===== config.mk =====
export PLATFORM = asap7
export DESIGN_NAME = memory_dump_reader
export DESIGN_NICKNAME = d
export VERILOG_FILES = /design/src/rtl/memory_dump_reader_pkg.sv /design/src/rtl/memory_dump_reader_serializer.sv /design/src/rtl/memory_dump_reader.sv
export SDC_FILE = /design/constraint.sdc
export NUM_CORES = 1
export LEC_CHECK = 0
export BUFFER_PORTS_ARGS = -buffer_cell BUFx4_ASAP7_75t_R
export CAP_MARGIN = 20
export CELL_PAD_IN_SITES_DETAIL_PLACEMENT = 1
export CELL_PAD_IN_SITES_GLOBAL_PLACEMENT = 1
export CORE_MARGIN = 1
export CORE_UTILIZATION = 48
export CORNER = WC
export DETAILED_ROUTE_END_ITERATION = 8
export GPL_TIMING_DRIVEN = 0
export PLACE_DENSITY = 0.89
export SYNTH_ARGS = -nofsm -noshare
export SYNTH_HDL_FRONTEND = slang
export SYNTH_HIERARCHICAL = 1
export SYNTH_MINIMUM_KEEP_SIZE = 0
export SYNTH_SLANG_ARGS = --single-unit
export TNS_END_PERCENT = 20

===== constraint.sdc =====
# times in ps, capacitances in fF
create_clock -name clk_i -period 1236 [get_ports clk_i]
set_input_delay 123.6 -clock clk_i [delete_from_list [all_inputs] [get_ports clk_i]]
set_output_delay 123.6 -clock clk_i [all_outputs]
set_load 10 [all_outputs]

===== src/rtl/memory_dump_reader_pkg.sv =====
// Shared types and sizing for the memory dump reader: state encoding and
// vector/lane geometry.
package memory_dump_reader_pkg;

  localparam int VEC_SIZE = 4;
  localparam int REG_SIZE = 8;
  localparam int LANE_W   = $clog2(VEC_SIZE);
  localparam int VEC_W    = VEC_SIZE * REG_SIZE;

  typedef enum logic [2:0] {
    IDLE  = 3'd0,
    FETCH = 3'd1,
    LOAD  = 3'd2,
    SEND  = 3'd3,
    DONE  = 3'd4
  } dump_state_e;

endpackage


===== src/rtl/memory_dump_reader_serializer.sv =====
// Holds one captured vector word and streams it out lane by lane (lane 0 first)
// over a valid/ready handshake; flags acceptance of the final lane.
module vector_lane_serializer
  import memory_dump_reader_pkg::*;
(
  input  logic                clk_i,
  input  logic                rst_ni,
  input  logic                load_i,
  input  logic [VEC_W-1:0]    vec_i,
  input  logic                send_i,
  input  logic                out_ready_i,
  output logic [REG_SIZE-1:0] out_data_o,
  output logic                out_valid_o,
  output logic                lane_last_o,
  output logic                last_accept_o,
  output logic [LANE_W-1:0]   lane_idx_o
);

  logic [VEC_SIZE-1:0][REG_SIZE-1:0] buf_q, buf_d;
  logic [LANE_W-1:0]                 idx_q, idx_d;
  logic                              handshake;

  assign handshake     = send_i & out_ready_i;
  assign lane_last_o   = (idx_q == LANE_W'(VEC_SIZE - 1));
  assign last_accept_o = handshake & lane_last_o;
  assign lane_idx_o    = idx_q;
  assign out_valid_o   = send_i;
  // Data is forced to zero when not offered so the bus is quiet outside SEND.
  assign out_data_o    = send_i ? buf_q[idx_q] : '0;

  always_comb begin
    buf_d = buf_q;
    idx_d = idx_q;
    if (load_i) begin
      buf_d = vec_i;
      idx_d = '0;
    end else if (handshake) begin
      idx_d = lane_last_o ? '0 : idx_q + LANE_W'(1);
    end
  end

  always_ff @(posedge clk_i or negedge rst_ni) begin
    if (!rst_ni) begin
      buf_q <= '0;
      idx_q <= '0;
    end else begin
      buf_q <= buf_d;
      idx_q <= idx_d;
    end
  end

endmodule


===== src/rtl/memory_dump_reader.sv =====
// Dumps count vector words starting at start_addr from data memory and streams
// them to the host one lane per handshake.
module memory_dump_reader
  import memory_dump_reader_pkg::*;
(
  input  logic                clk_i,
  input  logic                reset_ni,
  input  logic                start_i,
  input  logic [REG_SIZE-1:0] start_addr_i,
  input  logic [REG_SIZE-1:0] count_i,
  output logic                mem_read_o,
  output logic [REG_SIZE-1:0] mem_address_o,
  input  logic [VEC_W-1:0]    mem_read_data_i,
  output logic [REG_SIZE-1:0] out_data_o,
  output logic                out_valid_o,
  input  logic                out_ready_i,
  output logic                out_last_o,
  output logic                busy_o,
  output logic                done_o,
  output dump_state_e         state_o
);

  // Handshake: a lane transfers on any rising edge where out_valid_o and
  // out_ready_i are both high; while valid is high and ready low, out_data_o
  // and out_last_o hold their values and valid stays asserted.

  dump_state_e         state_q, state_d;
  logic [REG_SIZE-1:0] addr_q, addr_d;
  logic [REG_SIZE-1:0] remain_q, remain_d;
  logic                load, send;
  logic                lane_last, last_accept;
  logic [LANE_W-1:0]   lane_idx;

  vector_lane_serializer u_ser (
    .clk_i         (clk_i),
    .rst_ni        (reset_ni),
    .load_i        (load),
    .vec_i         (mem_read_data_i),
    .send_i        (send),
    .out_ready_i   (out_ready_i),
    .out_data_o    (out_data_o),
    .out_valid_o   (out_valid_o),
    .lane_last_o   (lane_last),
    .last_accept_o (last_accept),
    .lane_idx_o    (lane_idx)
  );

  always_comb begin
    state_d    = state_q;
    addr_d     = addr_q;
    remain_d   = remain_q;
    mem_read_o = 1'b0;
    load       = 1'b0;
    send       = 1'b0;
    done_o     = 1'b0;
    unique case (state_q)
      IDLE: begin
        if (start_i) begin
          addr_d   = start_addr_i;
          remain_d = count_i;
          state_d  = (count_i != '0) ? FETCH : DONE;
        end
      end
      FETCH: begin
        mem_read_o = 1'b1;
        state_d    = LOAD;
      end
      LOAD: begin
        load    = 1'b1;
        state_d = SEND;
      end
      SEND: begin
        send = 1'b1;
        if (last_accept) begin
          remain_d = remain_q - REG_SIZE'(1);
          if (remain_q == REG_SIZE'(1)) begin
            state_d = DONE;
          end else begin
            // Address wraps naturally modulo 2^REG_SIZE.
            addr_d  = addr_q + REG_SIZE'(1);
            state_d = FETCH;
          end
        end
      end
      DONE: begin
        done_o  = 1'b1;
        state_d = IDLE;
      end
      default: state_d = IDLE;
    endcase
  end

  always_ff @(posedge clk_i or negedge reset_ni) begin
    if (!reset_ni) begin
      state_q  <= IDLE;
      addr_q   <= '0;
      remain_q <= '0;
    end else begin
      state_q  <= state_d;
      addr_q   <= addr_d;
      remain_q <= remain_d;
    end
  end

  assign mem_address_o = addr_q;
  assign out_last_o    = send & lane_last & (remain_q == REG_SIZE'(1));
  assign busy_o        = (state_q != IDLE);
  assign state_o       = state_q;

  logic unused_idx;
  assign unused_idx = ^lane_idx;

endmodule


==> impl_metrics.prom, run 1 <==
# TYPE chip_impl_metric gauge
chip_impl_info{name="run_status",value="complete, no violations"} 1
chip_impl_metric{name="post-route-drc-count",unit=""} 0
chip_impl_metric{name="final-hold-violation-count",unit=""} 0
chip_impl_metric{name="power",unit="W"} 0.000276
chip_impl_metric{name="cts_post_setup_buffers_inserted",unit=""} 0
chip_impl_metric{name="totalNegativeSetupSlack",unit="ps"} 0
chip_impl_metric{name="htree_num_levels",unit=""} 2
chip_impl_metric{name="fp.coreArea",unit="um2"} 96.6
chip_impl_metric{name="power-per-cell-area",unit="nW/um2"} 4560
chip_impl_metric{name="number_of_cells_produced_by_synthesis",unit=""} 343
chip_impl_metric{name="portion_of_the_post_synthesis_area_used_by_sequential_elements",unit=""} 0.419
chip_impl_metric{name="boundaryPins",unit=""} 76
chip_impl_metric{name="critical_path.max_stage_delay",unit="ps"} 104
chip_impl_metric{name="asyncSetResetFlopFracSynth",unit=""} 1.00
chip_impl_metric{name="worst_ep_required_time",unit="ps"} 1112
chip_impl_metric{name="p_leak",unit="nW"} 636
chip_impl_metric{name="dpl.hpwl",unit="um"} 885
chip_impl_metric{name="routedLengthm2",unit="um"} 412
chip_impl_metric{name="detailed_place.area",unit="um2"} 59.9
chip_impl_metric{name="synthDistinctLibCells",unit=""} 41
chip_impl_metric{name="yosys_warnings",unit=""} 33
chip_impl_metric{name="finalWorstPathRequiredPeriod",unit="ps"} 718
chip_impl_metric{name="power.ir.vdd_worst",unit="uV"} 1920
chip_impl_metric{name="grt_first_pass_wirelength",unit="um"} 1880
chip_impl_info{name="slowest_stage_cell_cp",value="DFFASRHQNx1_ASAP7_75t_R"} 1
chip_impl_metric{name="first_iter_violations",unit=""} 67
chip_impl_metric{name="routed-via-count",unit=""} 3790
chip_impl_metric{name="clock-sinks",unit=""} 53
chip_impl_metric{name="timing.critical_path.fanout_max",unit=""} 13
chip_impl_metric{name="initial_core_utilization",unit=""} 0.496
chip_impl_metric{name="post_drt_via_cell_ratio",unit=""} 6.90
chip_impl_metric{name="area_fraction_of_the_dominant_cell_type_after_synthesis",unit=""} 0.419
chip_impl_metric{name="mapped_area",unit="um2"} 47.9
chip_impl_metric{name="layout.filler_cells",unit=""} 741
chip_impl_metric{name="floorplan_die_width",unit="um"} 12.0
chip_impl_info{name="final_common_cell",value="BUFx4_ASAP7_75t_R"} 1
chip_impl_metric{name="antenna-diode-count",unit=""} 0
chip_impl_metric{name="grt_usage",unit=""} 0.0988
chip_impl_metric{name="utilization",unit=""} 0.627
chip_impl_metric{name="first_global_vias",unit=""} 3741
chip_impl_metric{name="cts_resized",unit=""} 0
chip_impl_metric{name="clk_pin_slew",unit="ps"} 79
chip_impl_info{name="layout.cells.most_common_list",value="75 x BUFx4_ASAP7_75t_R, 53 x DFFASRHQNx1_ASAP7_75t_R, 53 x TIEHIx1_ASAP7_75t_R, 48 x AO21x1_ASAP7_75t_R, 36 x NOR2x1_ASAP7_75t_R"} 1
chip_impl_info{name="timing_worst_setup_path_type",value="reg2out"} 1
chip_impl_metric{name="final.period_utilization",unit=""} 0.581
chip_impl_metric{name="timing.slew.headroom",unit=""} 0.349
chip_impl_metric{name="layout-drive-gt1-share",unit=""} 0.338
chip_impl_metric{name="fin_area",unit="um2"} 60.6
chip_impl_info{name="cts_tree",value="done"} 1
chip_impl_info{name="cp-end-kind",value="output pin"} 1
chip_impl_metric{name="whs",unit="ps"} 51.9
chip_impl_metric{name="tightest_slew",unit="ps"} 208
chip_impl_info{name="crit_chain",value="BUFx6f > INVx6 > OR3x2 > INVx4 > BUFx12f > BUFx6f > AND2x2 > AO32x1 > BUFx2 > BUFx4"} 1
chip_impl_metric{name="arrival_time_at_the_worst_endpoint",unit="ps"} 595
chip_impl_info{name="ys.flop_type",value="DFFASRHQNx1_ASAP7_75t_R"} 1
chip_impl_info{name="critical-path-top-cell-by-count",value="BUFx6f_ASAP7_75t_R"} 1
chip_impl_info{name="grt_setup_unrepaired",value="false"} 1
chip_impl_metric{name="cts_inserted_buffers",unit=""} 5
chip_impl_metric{name="timing_max_transition_violations_final",unit=""} 0
chip_impl_info{name="route.top_layer_used",value="M5"} 1
chip_impl_metric{name="grt_overflow",unit=""} 0
chip_impl_metric{name="first_pass_iters",unit=""} 3
chip_impl_info{name="netlist_top_cells_area",value="DFFASRHQNx1_ASAP7_75t_R 42%, AO21x1_ASAP7_75t_R 8.8%, NOR2x1_ASAP7_75t_R 6.6%"} 1
chip_impl_metric{name="wl",unit="um"} 1170
chip_impl_info{name="root_buffer",value="BUFx2_ASAP7_75t_R"} 1
chip_impl_metric{name="max_cap_violations",unit=""} 0
chip_impl_metric{name="fp.dieArea",unit="um2"} 144
chip_impl_metric{name="r2r_setup_slack",unit="ps"} 549
chip_impl_info{name="synthDominantAreaCellType",value="DFFASRHQNx1_ASAP7_75t_R"} 1
chip_impl_metric{name="finish.net_count",unit=""} 528
chip_impl_metric{name="synth.ff_latch_count",unit=""} 53
chip_impl_metric{name="clk-insertion-delay-late",unit="ps"} 93
chip_impl_metric{name="syn_to_final_growth",unit="%"} 26.3
chip_impl_metric{name="total_m3_wirelength_after_detailed_routing",unit="um"} 613
chip_impl_metric{name="drt-wirelength-per-cell",unit="um"} 2.12
chip_impl_metric{name="floorplan.die.height",unit="um"} 12.0
chip_impl_metric{name="skew",unit="ps"} 13.1
chip_impl_info{name="hold_crit_class",value="in2async"} 1
chip_impl_metric{name="ctsHoldBuffers",unit=""} 0
chip_impl_metric{name="finalSetupViolCount",unit=""} 0
chip_impl_metric{name="fp-row-count",unit=""} 36
chip_impl_metric{name="syn_avg_cell_area",unit="um2"} 0.140
chip_impl_metric{name="detailroute.wirelength.m4",unit="um"} 97
chip_impl_info{name="crit_path_start_kind",value="flop"} 1
chip_impl_metric{name="fmax",unit="GHz"} 1.39
chip_impl_metric{name="maximum_number_of_pins_on_one_net_before_global_route_repair",unit=""} 54
chip_impl_metric{name="place.port_buffers",unit=""} 75
chip_impl_metric{name="drtAntennaViolNets",unit=""} 0
chip_impl_metric{name="gp_routability_congestion",unit=""} 0.531
chip_impl_metric{name="cts-root-to-sink-buffers",unit=""} 2
## kinds of logic after synthesis
logic type,Yosys count,synth area share
and+or+nand+nor,114,0.221
DFF,53,0.419
buffers and inverters,69,0.106
xor gates and xnor gates,1,0.00335
AOI/OAI and AO/OA,104,0.248
other,2,0.00182
## area by class of cell
cell class	instances	area [um2]	area share
inverters	34	1.65	0.0272
tie cells	53	2.32	0.0383
well taps	72	2.10	0.0347
flip-flops and latches	53	20.1	0.332
clock inverters	3	0.262	0.00433
repair buffers	75	7.65	0.126
multi-input cells	219	22.7	0.374
clock buffers	5	0.365	0.00602
plain buffers	35	3.44	0.0568
## Yosys cell counts, types with 4 or more instances
library cell	count
OR4x1_ASAP7_75t_R	5
INVx1_ASAP7_75t_R	30
OAI21x1_ASAP7_75t_R	5
DFFASRHQNx1_ASAP7_75t_R	53
AOI211x1_ASAP7_75t_R	4
AND3x1_ASAP7_75t_R	6
AOI21x1_ASAP7_75t_R	4
OA22x2_ASAP7_75t_R	4
NAND2x1_ASAP7_75t_R	24
NOR2x1_ASAP7_75t_R	36
AO32x1_ASAP7_75t_R	10
AND4x1_ASAP7_75t_R	12
AND2x2_ASAP7_75t_R	14
AO21x1_ASAP7_75t_R	48
OR3x1_ASAP7_75t_R	5
BUFx2_ASAP7_75t_R	22
OAI22x1_ASAP7_75t_R	7
BUFx3_ASAP7_75t_R	7
OA21x2_ASAP7_75t_R	4
AOI22x1_ASAP7_75t_R	5
OR2x2_ASAP7_75t_R	5
## sequential cells by signal, indices dropped and copies added (netlist names)
name              count
u_ser/lane_idx_o      2
remain_q              8
u_ser/buf_q          32
mem_address_o         8
state_o               3
## worst max-delay path, delay by kind of cell (launching register included)
| kind | cells | cell delay, ps |
|---|---|---|
| buffers and inverters | 7 | 220 |
| AND/OR/NAND/NOR | 2 | 125 |
| flip-flops | 1 | 104 |
| AO/OA/AOI/OAI | 1 | 47 |
## through the flow
step	std cells	setup slack, ps
after floorplan	394	613
after global placement	541	572
after detailed placement	541	568
after CTS	549	521
after global routing	549	501
final	549	518
## path summary, 6_finish.rpt
kind,end,start,cells after the start
max,out_data_o[1],state_o[2]$_DFFE_PN0P_,10
max in group asynchronous,u_ser/buf_q[1]$_DFFE_PN0P_,reset_ni,1
min reg2reg,mem_address_o[7]$_DFFE_PN0P_,mem_address_o[7]$_DFFE_PN0P_,1
min,remain_q[4]$_DFFE_PN0P_,reset_ni,1
max reg2reg,mem_address_o[0]$_DFFE_PN0P_,state_o[2]$_DFFE_PN0P_,14
min in group clk_i,u_ser/buf_q[12]$_DFFE_PN0P_,mem_read_data_i[12],2
## report_power, final
group / internal [W] / switching (W)
Combinational: 0.0000771 / 0.0000978
Clock: 0.00000448 / 0.0000138
Sequential: 0.0000646 / 0.0000179
## per-layer routing
layer | global-route usage | vias up
M1 | - | 1393
M2 | 0.215 | 2103
M3 | 0.216 | 254
M4 | 0.0206 | 40
M5 | 0.0272 | 0
M6 | 0 | 0
M7 | 0 | -
Note: power is estimated with default switching activity, not from simulation.
==> run 2: changes to the inputs <==
--- a/config.mk
+++ b/config.mk
@@ -5,16 +5,17 @@
 export SDC_FILE = /design/constraint.sdc
 export NUM_CORES = 1
 export LEC_CHECK = 0
+export ABC_AREA = 1
 export BUFFER_PORTS_ARGS = -buffer_cell BUFx4_ASAP7_75t_R
 export CAP_MARGIN = 20
 export CELL_PAD_IN_SITES_DETAIL_PLACEMENT = 1
 export CELL_PAD_IN_SITES_GLOBAL_PLACEMENT = 1
 export CORE_MARGIN = 1
-export CORE_UTILIZATION = 48
+export CORE_UTILIZATION = 41
 export CORNER = WC
 export DETAILED_ROUTE_END_ITERATION = 8
 export GPL_TIMING_DRIVEN = 0
-export PLACE_DENSITY = 0.89
+export PLACE_DENSITY = 0.8
 export SYNTH_ARGS = -nofsm -noshare
 export SYNTH_HDL_FRONTEND = slang
 export SYNTH_HIERARCHICAL = 1
==> constraint.sdc (replaced) <==
# times in ps, capacitances in fF
create_clock -name clk_i -period 614 [get_ports clk_i]
set_input_delay 61.4 -clock clk_i [delete_from_list [all_inputs] [get_ports clk_i]]
set_output_delay 61.4 -clock clk_i [all_outputs]
set_load 10 [all_outputs]
==> impl_metrics.prom, run 2 <==
# TYPE chip_impl_metric gauge
chip_impl_metric{name="fp.coreArea",unit="um2"} 120
chip_impl_metric{name="fmax",unit="GHz"} 1.70
chip_impl_metric{name="routedLengthm2",unit="um"} 441
chip_impl_info{name="root_buffer",value="BUFx4_ASAP7_75t_R"} 1
chip_impl_metric{name="clk-insertion-delay-late",unit="ps"} 88
chip_impl_info{name="synthDominantAreaCellType",value="DFFASRHQNx1_ASAP7_75t_R"} 1
chip_impl_info{name="yosys.cell_count.top_type",value="NOR2x1_ASAP7_75t_R"} 1
chip_impl_metric{name="sequentialPowerShare",unit=""} 0.268
chip_impl_info{name="final_common_cell",value="BUFx4_ASAP7_75t_R"} 1
chip_impl_metric{name="comb_power_share",unit=""} 0.665
chip_impl_info{name="route.top_layer_used",value="M5"} 1
chip_impl_info{name="hold_crit_class",value="in2async"} 1
chip_impl_metric{name="layout.filler_cells",unit=""} 879
chip_impl_metric{name="detailroute.wirelength.m4",unit="um"} 78
chip_impl_metric{name="cts-root-to-sink-buffers",unit=""} 2
chip_impl_metric{name="final.period_utilization",unit=""} 0.961
chip_impl_metric{name="first_pass_iters",unit=""} 2
chip_impl_metric{name="yosys_warnings",unit=""} 33
chip_impl_info{name="ys.flop_type",value="DFFASRHQNx1_ASAP7_75t_R"} 1
chip_impl_metric{name="syn_avg_cell_area",unit="um2"} 0.143
chip_impl_metric{name="timing.slew.headroom",unit=""} 0.316
chip_impl_metric{name="cts_inserted_buffers",unit=""} 5
chip_impl_metric{name="tightest_slew",unit="ps"} 219
chip_impl_metric{name="final-hold-violation-count",unit=""} 3
chip_impl_metric{name="total_m3_wirelength_after_detailed_routing",unit="um"} 524
chip_impl_info{name="crit_path_start_kind",value="flop"} 1
chip_impl_metric{name="htree_num_levels",unit=""} 2
chip_impl_metric{name="power.ir.vdd_worst",unit="uV"} 4840
chip_impl_metric{name="layout-drive-gt1-share",unit=""} 0.300
chip_impl_info{name="run_status",value="finished with violations"} 1
chip_impl_metric{name="post-route-drc-count",unit=""} 0
chip_impl_metric{name="portion_of_the_post_synthesis_area_used_by_sequential_elements",unit=""} 0.398
chip_impl_metric{name="boundaryPins",unit=""} 76
chip_impl_metric{name="grt_overflow",unit=""} 0
chip_impl_metric{name="floorplan_die_width",unit="um"} 13.1
chip_impl_metric{name="number_of_cells_produced_by_synthesis",unit=""} 354
chip_impl_metric{name="fp.dieArea",unit="um2"} 172
chip_impl_metric{name="timing.critical_path.fanout_max",unit=""} 9
chip_impl_info{name="synth.cells.most_frequent",value="69 x NOR2x1_ASAP7_75t_R, 53 x DFFASRHQNx1_ASAP7_75t_R, 44 x AO21x1_ASAP7_75t_R"} 1
chip_impl_metric{name="fin_area",unit="um2"} 63.9
chip_impl_info{name="cts_tree",value="done"} 1
chip_impl_metric{name="mapped_area",unit="um2"} 50.5
chip_impl_metric{name="drt-wirelength-per-cell",unit="um"} 1.90
chip_impl_metric{name="dpl.hpwl",unit="um"} 835
chip_impl_metric{name="power-per-cell-area",unit="nW/um2"} 9650
chip_impl_metric{name="largest_register_ff_count",unit=""} 32
chip_impl_metric{name="first_iter_violations",unit=""} 55
chip_impl_metric{name="synthDistinctLibCells",unit=""} 31
chip_impl_metric{name="area_fraction_of_the_dominant_cell_type_after_synthesis",unit=""} 0.398
chip_impl_metric{name="timing_max_transition_violations_final",unit=""} 0
chip_impl_metric{name="skew",unit="ps"} 5.86
chip_impl_metric{name="finalSetupViolCount",unit=""} 0
chip_impl_metric{name="arrival_time_at_the_worst_endpoint",unit="ps"} 529
chip_impl_metric{name="worst_ep_required_time",unit="ps"} 553
chip_impl_metric{name="whs",unit="ps"} -1.65
chip_impl_metric{name="floorplan.die.height",unit="um"} 13.1
chip_impl_metric{name="max_cap_violations",unit=""} 0
chip_impl_metric{name="fp-row-count",unit=""} 40
chip_impl_metric{name="first_global_vias",unit=""} 3645
chip_impl_metric{name="totalNegativeSetupSlack",unit="ps"} 0
chip_impl_metric{name="finalWorstPathRequiredPeriod",unit="ps"} 590
chip_impl_metric{name="p_leak",unit="nW"} 645
chip_impl_metric{name="cellInternalPower",unit="W"} 0.000310
chip_impl_info{name="layout.cells.most_common_list",value="80 x BUFx4_ASAP7_75t_R, 69 x NOR2x1_ASAP7_75t_R, 53 x DFFASRHQNx1_ASAP7_75t_R, 53 x TIEHIx1_ASAP7_75t_R, 44 x AO21x1_ASAP7_75t_R"} 1
chip_impl_metric{name="placedCellCount",unit=""} 560
chip_impl_metric{name="routed-via-count",unit=""} 3601
chip_impl_metric{name="clockPowerShare",unit=""} 0.067
chip_impl_metric{name="initial_core_utilization",unit=""} 0.422
chip_impl_metric{name="grt_first_pass_wirelength",unit="um"} 1770
chip_impl_metric{name="clock-sinks",unit=""} 53
chip_impl_metric{name="drtAntennaViolNets",unit=""} 0
chip_impl_metric{name="p_switching",unit="W"} 0.000306
chip_impl_metric{name="detailed_place.area",unit="um2"} 62.7
chip_impl_metric{name="syn_to_final_growth",unit="%"} 26.6
chip_impl_metric{name="clk_pin_slew",unit="ps"} 45
chip_impl_metric{name="post_drt_via_cell_ratio",unit=""} 6.27
chip_impl_metric{name="antenna-diode-count",unit=""} 0
chip_impl_metric{name="maximum_number_of_pins_on_one_net_before_global_route_repair",unit=""} 54
chip_impl_info{name="timing_worst_setup_path_type",value="reg2out"} 1
chip_impl_metric{name="gp_routability_congestion",unit=""} 0.515
chip_impl_metric{name="p_sw_frac",unit=""} 0.496
chip_impl_metric{name="place.port_buffers",unit=""} 75
chip_impl_info{name="max_flop_register",value="u_ser/buf_q"} 1
chip_impl_metric{name="finish.net_count",unit=""} 545
chip_impl_info{name="cp-end-kind",value="output pin"} 1
chip_impl_metric{name="finish.cell_count_without_fillers",unit=""} 574
chip_impl_metric{name="asyncSetResetFlopFracSynth",unit=""} 1.00
chip_impl_info{name="grt_setup_unrepaired",value="false"} 1
chip_impl_info{name="netlist_top_cells_area",value="DFFASRHQNx1_ASAP7_75t_R 40%, NOR2x1_ASAP7_75t_R 12%, OAI21x1_ASAP7_75t_R 8.1%"} 1
chip_impl_metric{name="grt_usage",unit=""} 0.0824
chip_impl_metric{name="wl",unit="um"} 1090
chip_impl_info{name="violations",value="hold timing"} 1
chip_impl_metric{name="synth.ff_latch_count",unit=""} 53
-- run 2: cell count changes after synthesis, moves of 13 or more --
cell,before,now
NOR2x1_ASAP7_75t_R,36,69
OAI21x1_ASAP7_75t_R,5,35
INVx1_ASAP7_75t_R,30,17
NAND2x1_ASAP7_75t_R,24,38
AOI21x1_ASAP7_75t_R,4,24
BUFx2_ASAP7_75t_R,22,5
-- run 2: final timing paths --
check / start / end / slack, ps / depth (start not counted)
worst max-delay path: remain_q[1]$_DFFE_PN0P_ / out_last_o / 24 / 6
worst min-delay path: reset_ni / mem_address_o[3]$_DFFE_PN0P_ / -2 / 1
worst max register to register: state_o[2]$_DFFE_PN0P_ / mem_address_o[2]$_DFFE_PN0P_ / 31 / 11
worst min register to register: mem_address_o[4]$_DFFE_PN0P_ / mem_address_o[4]$_DFFE_PN0P_ / 109 / 3
max in group asynchronous: reset_ni / remain_q[0]$_DFFE_PN0P_ / 546 / 1
min in group clk_i: mem_read_data_i[10] / u_ser/buf_q[10]$_DFFE_PN0P_ / 6 / 2
-- run 2: power by group through the flow --
stage,logic (W),clock network [W],registers (W)
final,0.000411,0.0000412,0.000165
after global routing,0.000431,0.0000442,0.000168
after CTS,0.000413,0.0000419,0.000166
after detailed placement,0.000410,0,0.000169
after global placement,0.000405,0,0.000169
after floorplan,0.000342,0,0.000164
-- run 2: repair_timing --
item	in CTS	in global routing
gates resized for setup	1	0
endpoints found under the hold margin	0	3
endpoints found under the setup margin	8	11
hold buffers	0	3
setup buffers	1	2
-- run 2: stage by stage --
| stage | total power (W) | worst slack [ps] | util | hold slack [ps] |
|---|---|---|---|---|
| finish | 0.000617 | 24.1 | 0.535 | -1.65 |
| detailed placement | 0.000579 | 6.49 | 0.525 | 109 |
| floorplan | 0.000506 | 11.8 | - | 33.2 |
| global placement | 0.000574 | 12.2 | 0.525 | 108 |
| global route | 0.000643 | 1.28 | 0.535 | 0.316 |
| CTS | 0.000621 | 11.2 | 0.532 | 4.06 |
-- run 2: worst max-delay path: stages (launching register included) --
cell,delay [ps]
DFFASRHQNx1_ASAP7_75t_R,124
NAND2x1_ASAP7_75t_R,47
NOR2x1_ASAP7_75t_R,48
NAND3x2_ASAP7_75t_R,59
INVx2_ASAP7_75t_R,55
AND2x2_ASAP7_75t_R,49
BUFx4_ASAP7_75t_R,55
-- run 2: routing by layer --
layer,vias to the layer above,global-route usage
M1,1371,-
M2,2021,0.190
M3,155,0.162
M4,54,0.0291
M5,0,0.0237
M6,0,0
M7,-,0
-- run 2: logic make-up (layout without fill, tap and decap cells) --
group / after synthesis / count (layout) / share of synthesized area
XOR/XNOR: 5 / 5 / 0.0159
buffers and inverters: 44 / 133 / 0.0808
AND/OR/NAND/NOR: 138 / 138 / 0.272
other: 2 / 53 / 0.00173
AO/OA/AOI/OAI: 112 / 112 / 0.232
flip-flops: 53 / 53 / 0.398
-- run 2: layout make-up --
cell class / count / area (um2) / area share
multi-input cells: 255 / 26.2 / 0.410
clock inverters: 2 / 0.175 / 0.00274
tie cells: 53 / 2.32 / 0.0363
plain buffers: 18 / 2.73 / 0.0426
inverters: 26 / 1.37 / 0.0214
clock buffers: 6 / 0.583 / 0.00912
flip-flops and latches: 53 / 20.1 / 0.314
repair buffers: 81 / 8.09 / 0.127
well taps: 80 / 2.33 / 0.0365
==> run 3: changes to the inputs <==
--- a/config.mk
+++ b/config.mk
@@ -11,11 +11,11 @@
 export CELL_PAD_IN_SITES_DETAIL_PLACEMENT = 1
 export CELL_PAD_IN_SITES_GLOBAL_PLACEMENT = 1
 export CORE_MARGIN = 1
-export CORE_UTILIZATION = 41
+export CORE_UTILIZATION = 45
 export CORNER = WC
 export DETAILED_ROUTE_END_ITERATION = 8
 export GPL_TIMING_DRIVEN = 0
-export PLACE_DENSITY = 0.8
+export PLACE_DENSITY = 0.83
 export SYNTH_ARGS = -nofsm -noshare
 export SYNTH_HDL_FRONTEND = slang
 export SYNTH_HIERARCHICAL = 1
==> constraint.sdc (replaced) <==
# times in ps, capacitances in fF
create_clock -name clk_i -period 550 [get_ports clk_i]
set_input_delay 55 -clock clk_i [delete_from_list [all_inputs] [get_ports clk_i]]
set_output_delay 55 -clock clk_i [all_outputs]
set_load 10 [all_outputs]
==> impl_metrics.prom, run 3 (synthesized netlist as in run 2, its figures left out) <==
# TYPE chip_impl_metric gauge
chip_impl_metric{name="antenna-diode-count",unit=""} 0
chip_impl_metric{name="power.ir.vdd_worst",unit="uV"} 4180
chip_impl_info{name="cts_tree",value="done"} 1
chip_impl_metric{name="gp_routability_congestion",unit=""} 0.518
chip_impl_info{name="max_flop_register",value="u_ser/buf_q"} 1
chip_impl_info{name="timing_worst_setup_path_type",value="reg2out"} 1
chip_impl_metric{name="drtAntennaViolNets",unit=""} 0
chip_impl_metric{name="timing.critical_path.fanout_max",unit=""} 9
chip_impl_metric{name="routedLengthm2",unit="um"} 410
chip_impl_metric{name="setup_slack",unit="ps"} 18.8
chip_impl_metric{name="first_global_vias",unit=""} 3931
chip_impl_metric{name="worst_ep_required_time",unit="ps"} 495
chip_impl_metric{name="first_pass_iters",unit=""} 2
chip_impl_metric{name="skew",unit="ps"} 8.20
chip_impl_metric{name="critical_path.max_stage_delay",unit="ps"} 111
chip_impl_metric{name="detailed_place.area",unit="um2"} 62.8
chip_impl_metric{name="clock-sinks",unit=""} 53
chip_impl_metric{name="drt-wirelength-per-cell",unit="um"} 1.88
chip_impl_info{name="root_buffer",value="BUFx2_ASAP7_75t_R"} 1
chip_impl_metric{name="final.period_utilization",unit=""} 0.966
chip_impl_info{name="critPathTopFamily",value="simple AND/OR/NAND/NOR gates"} 1
chip_impl_metric{name="final-hold-violation-count",unit=""} 0
chip_impl_info{name="final_common_cell",value="BUFx4_ASAP7_75t_R"} 1
chip_impl_metric{name="fmax",unit="GHz"} 1.88
chip_impl_info{name="crit_path_start_kind",value="flop"} 1
chip_impl_info{name="grt_setup_unrepaired",value="false"} 1
chip_impl_metric{name="utilization",unit=""} 0.618
chip_impl_metric{name="timing_max_transition_violations_final",unit=""} 0
chip_impl_metric{name="fin_area",unit="um2"} 66.8
chip_impl_metric{name="fp-row-count",unit=""} 38
chip_impl_metric{name="post_drt_via_cell_ratio",unit=""} 6.16
chip_impl_info{name="run_status",value="complete, no violations"} 1
chip_impl_metric{name="boundaryPins",unit=""} 76
chip_impl_metric{name="layout-drive-gt1-share",unit=""} 0.356
chip_impl_metric{name="clk-insertion-delay-late",unit="ps"} 88
chip_impl_info{name="cp-end-kind",value="output pin"} 1
chip_impl_metric{name="placedCellCount",unit=""} 556
chip_impl_metric{name="arrival_time_at_the_worst_endpoint",unit="ps"} 476
chip_impl_metric{name="timing.critical_path.depth",unit=""} 6
chip_impl_metric{name="initial_core_utilization",unit=""} 0.467
chip_impl_metric{name="clk_pin_slew",unit="ps"} 70
chip_impl_info{name="slowest_stage_cell_cp",value="DFFASRHQNx1_ASAP7_75t_R"} 1
chip_impl_metric{name="multiInputGateArea",unit="um2"} 26.5
chip_impl_metric{name="power-per-cell-area",unit="nW/um2"} 10400
chip_impl_metric{name="layout.area.seq",unit="um2"} 20.1
chip_impl_metric{name="syn_to_final_growth",unit="%"} 32.2
chip_impl_metric{name="largest_register_ff_count",unit=""} 32
chip_impl_metric{name="hold_path_depth",unit=""} 3
chip_impl_metric{name="finish.net_count",unit=""} 584
chip_impl_metric{name="finalSetupViolCount",unit=""} 0
chip_impl_metric{name="floorplan_die_width",unit="um"} 12.6
chip_impl_metric{name="grt_first_pass_wirelength",unit="um"} 1880
chip_impl_metric{name="preCtsSetupSlack",unit="ps"} -1.69
chip_impl_metric{name="place.port_buffers",unit=""} 75
chip_impl_metric{name="detailroute.wirelength.m4",unit="um"} 75
chip_impl_metric{name="finalWorstPathRequiredPeriod",unit="ps"} 531
chip_impl_metric{name="fp.coreArea",unit="um2"} 108
chip_impl_metric{name="max_cap_violations",unit=""} 0
chip_impl_metric{name="total_m3_wirelength_after_detailed_routing",unit="um"} 613
chip_impl_metric{name="floorplan.die.height",unit="um"} 12.6
chip_impl_metric{name="grt_usage",unit=""} 0.0899
chip_impl_info{name="hold_crit_class",value="in2reg"} 1
chip_impl_metric{name="routed-via-count",unit=""} 3738
chip_impl_metric{name="buffering_stage_count_on_the_worst_path_with_inverters_included",unit=""} 3
chip_impl_metric{name="cts_inserted_buffers",unit=""} 5
chip_impl_metric{name="worst-r2r-cell-count",unit=""} 11
chip_impl_metric{name="first_iter_violations",unit=""} 42
chip_impl_metric{name="dpl.hpwl",unit="um"} 838
chip_impl_metric{name="fp.dieArea",unit="um2"} 159
chip_impl_metric{name="grt_overflow",unit=""} 0
chip_impl_metric{name="tightest_slew",unit="ps"} 201
chip_impl_metric{name="wl",unit="um"} 1140
chip_impl_metric{name="layout.filler_cells",unit=""} 837
chip_impl_info{name="layout.cells.most_common_list",value="75 x BUFx4_ASAP7_75t_R, 67 x NOR2x1_ASAP7_75t_R, 55 x BUFx2_ASAP7_75t_R, 53 x DFFASRHQNx1_ASAP7_75t_R, 53 x TIEHIx1_ASAP7_75t_R"} 1
chip_impl_metric{name="finish.cell_count_without_fillers",unit=""} 607
chip_impl_metric{name="whs",unit="ps"} 6.45
chip_impl_metric{name="p_leak",unit="nW"} 687
chip_impl_metric{name="htree_num_levels",unit=""} 2
chip_impl_info{name="crit_chain",value="INVx1 > AND4x1 > NAND3x2 > INVx4 > AND2x2 > BUFx4"} 1
chip_impl_metric{name="post-route-drc-count",unit=""} 0
chip_impl_metric{name="timing.slew.headroom",unit=""} 0.371
chip_impl_metric{name="maximum_number_of_pins_on_one_net_before_global_route_repair",unit=""} 54
chip_impl_metric{name="r2r_setup_slack",unit="ps"} 43
chip_impl_metric{name="cts-root-to-sink-buffers",unit=""} 2
[run 3: cell types whose count changed in the layout (fill, tap and decap cells not counted), sizes merged]
cell | before | now
BUF | 105 | 144
INV | 28 | 26
[run 3: routing by layer]
layer,share of wire,GRT usage
M3,0.54,0.201
M7,0,0
M5,0.038,0.0272
M4,0.066,0.0242
M2,0.36,0.183
M6,0,0
[run 3: per-stage QoR]
| stage | setup TNS (ps) | total power [W] |
|---|---|---|
| final | 0 | 0.000696 |
| after detailed placement | -2.17 | 0.000650 |
| after global placement | 0 | 0.000644 |
| after CTS | 0 | 0.000697 |
| after floorplan | -66.9 | 0.000569 |
| after global routing | 0 | 0.000722 |
[run 3: area by class of cell]
class                   count  area share
well taps                  76      0.0332
flip-flops and latches     53       0.301
multi-input cells         255       0.396
tie cells                  53      0.0347
plain buffers              18      0.0417
repair buffers            120       0.164
clock buffers               6     0.00851
inverters                  26      0.0210
[run 3: worst paths after layout]
kind                                         startpoint                           end
max in group asynchronous                      reset_ni       remain_q[2]$_DFFE_PN0P_
min in group asynchronous                      reset_ni   u_ser/buf_q[31]$_DFFE_PN0P_
min reg2reg                mem_address_o[4]$_DFFE_PN0P_  mem_address_o[4]$_DFFE_PN0P_
max reg2reg                      state_o[2]$_DFFE_PN0P_  mem_address_o[2]$_DFFE_PN0P_
min                                             start_i        state_o[0]$_DFFE_PN0P_
max                             remain_q[0]$_DFFE_PN0P_                    out_last_o
[run 3: power by group]
part           leakage, nW  switching, W  internal (W)  total [W]
sequential             121     0.0000374      0.000145   0.000182
combinational          557      0.000280      0.000192   0.000473
clock                 8.96     0.0000274     0.0000134  0.0000408
[run 3: worst register-to-register path: cells and delay by family (launching register included)]
family / cells / stage delay [ps]
AOI/OAI and AO/OA: 2 / 38
DFF: 1 / 119
and+or+nand+nor: 5 / 174
buffers and inverters: 4 / 149
[run 3: repair_timing]
action / in CTS / in global routing
setup endpoints to repair: 19 / 1
pin swaps: 1 / 1
hold endpoints to repair: 54 / 0
hold buffers: 37 / 0
setup buffers: 5 / 3
resized for setup: 3 / 1
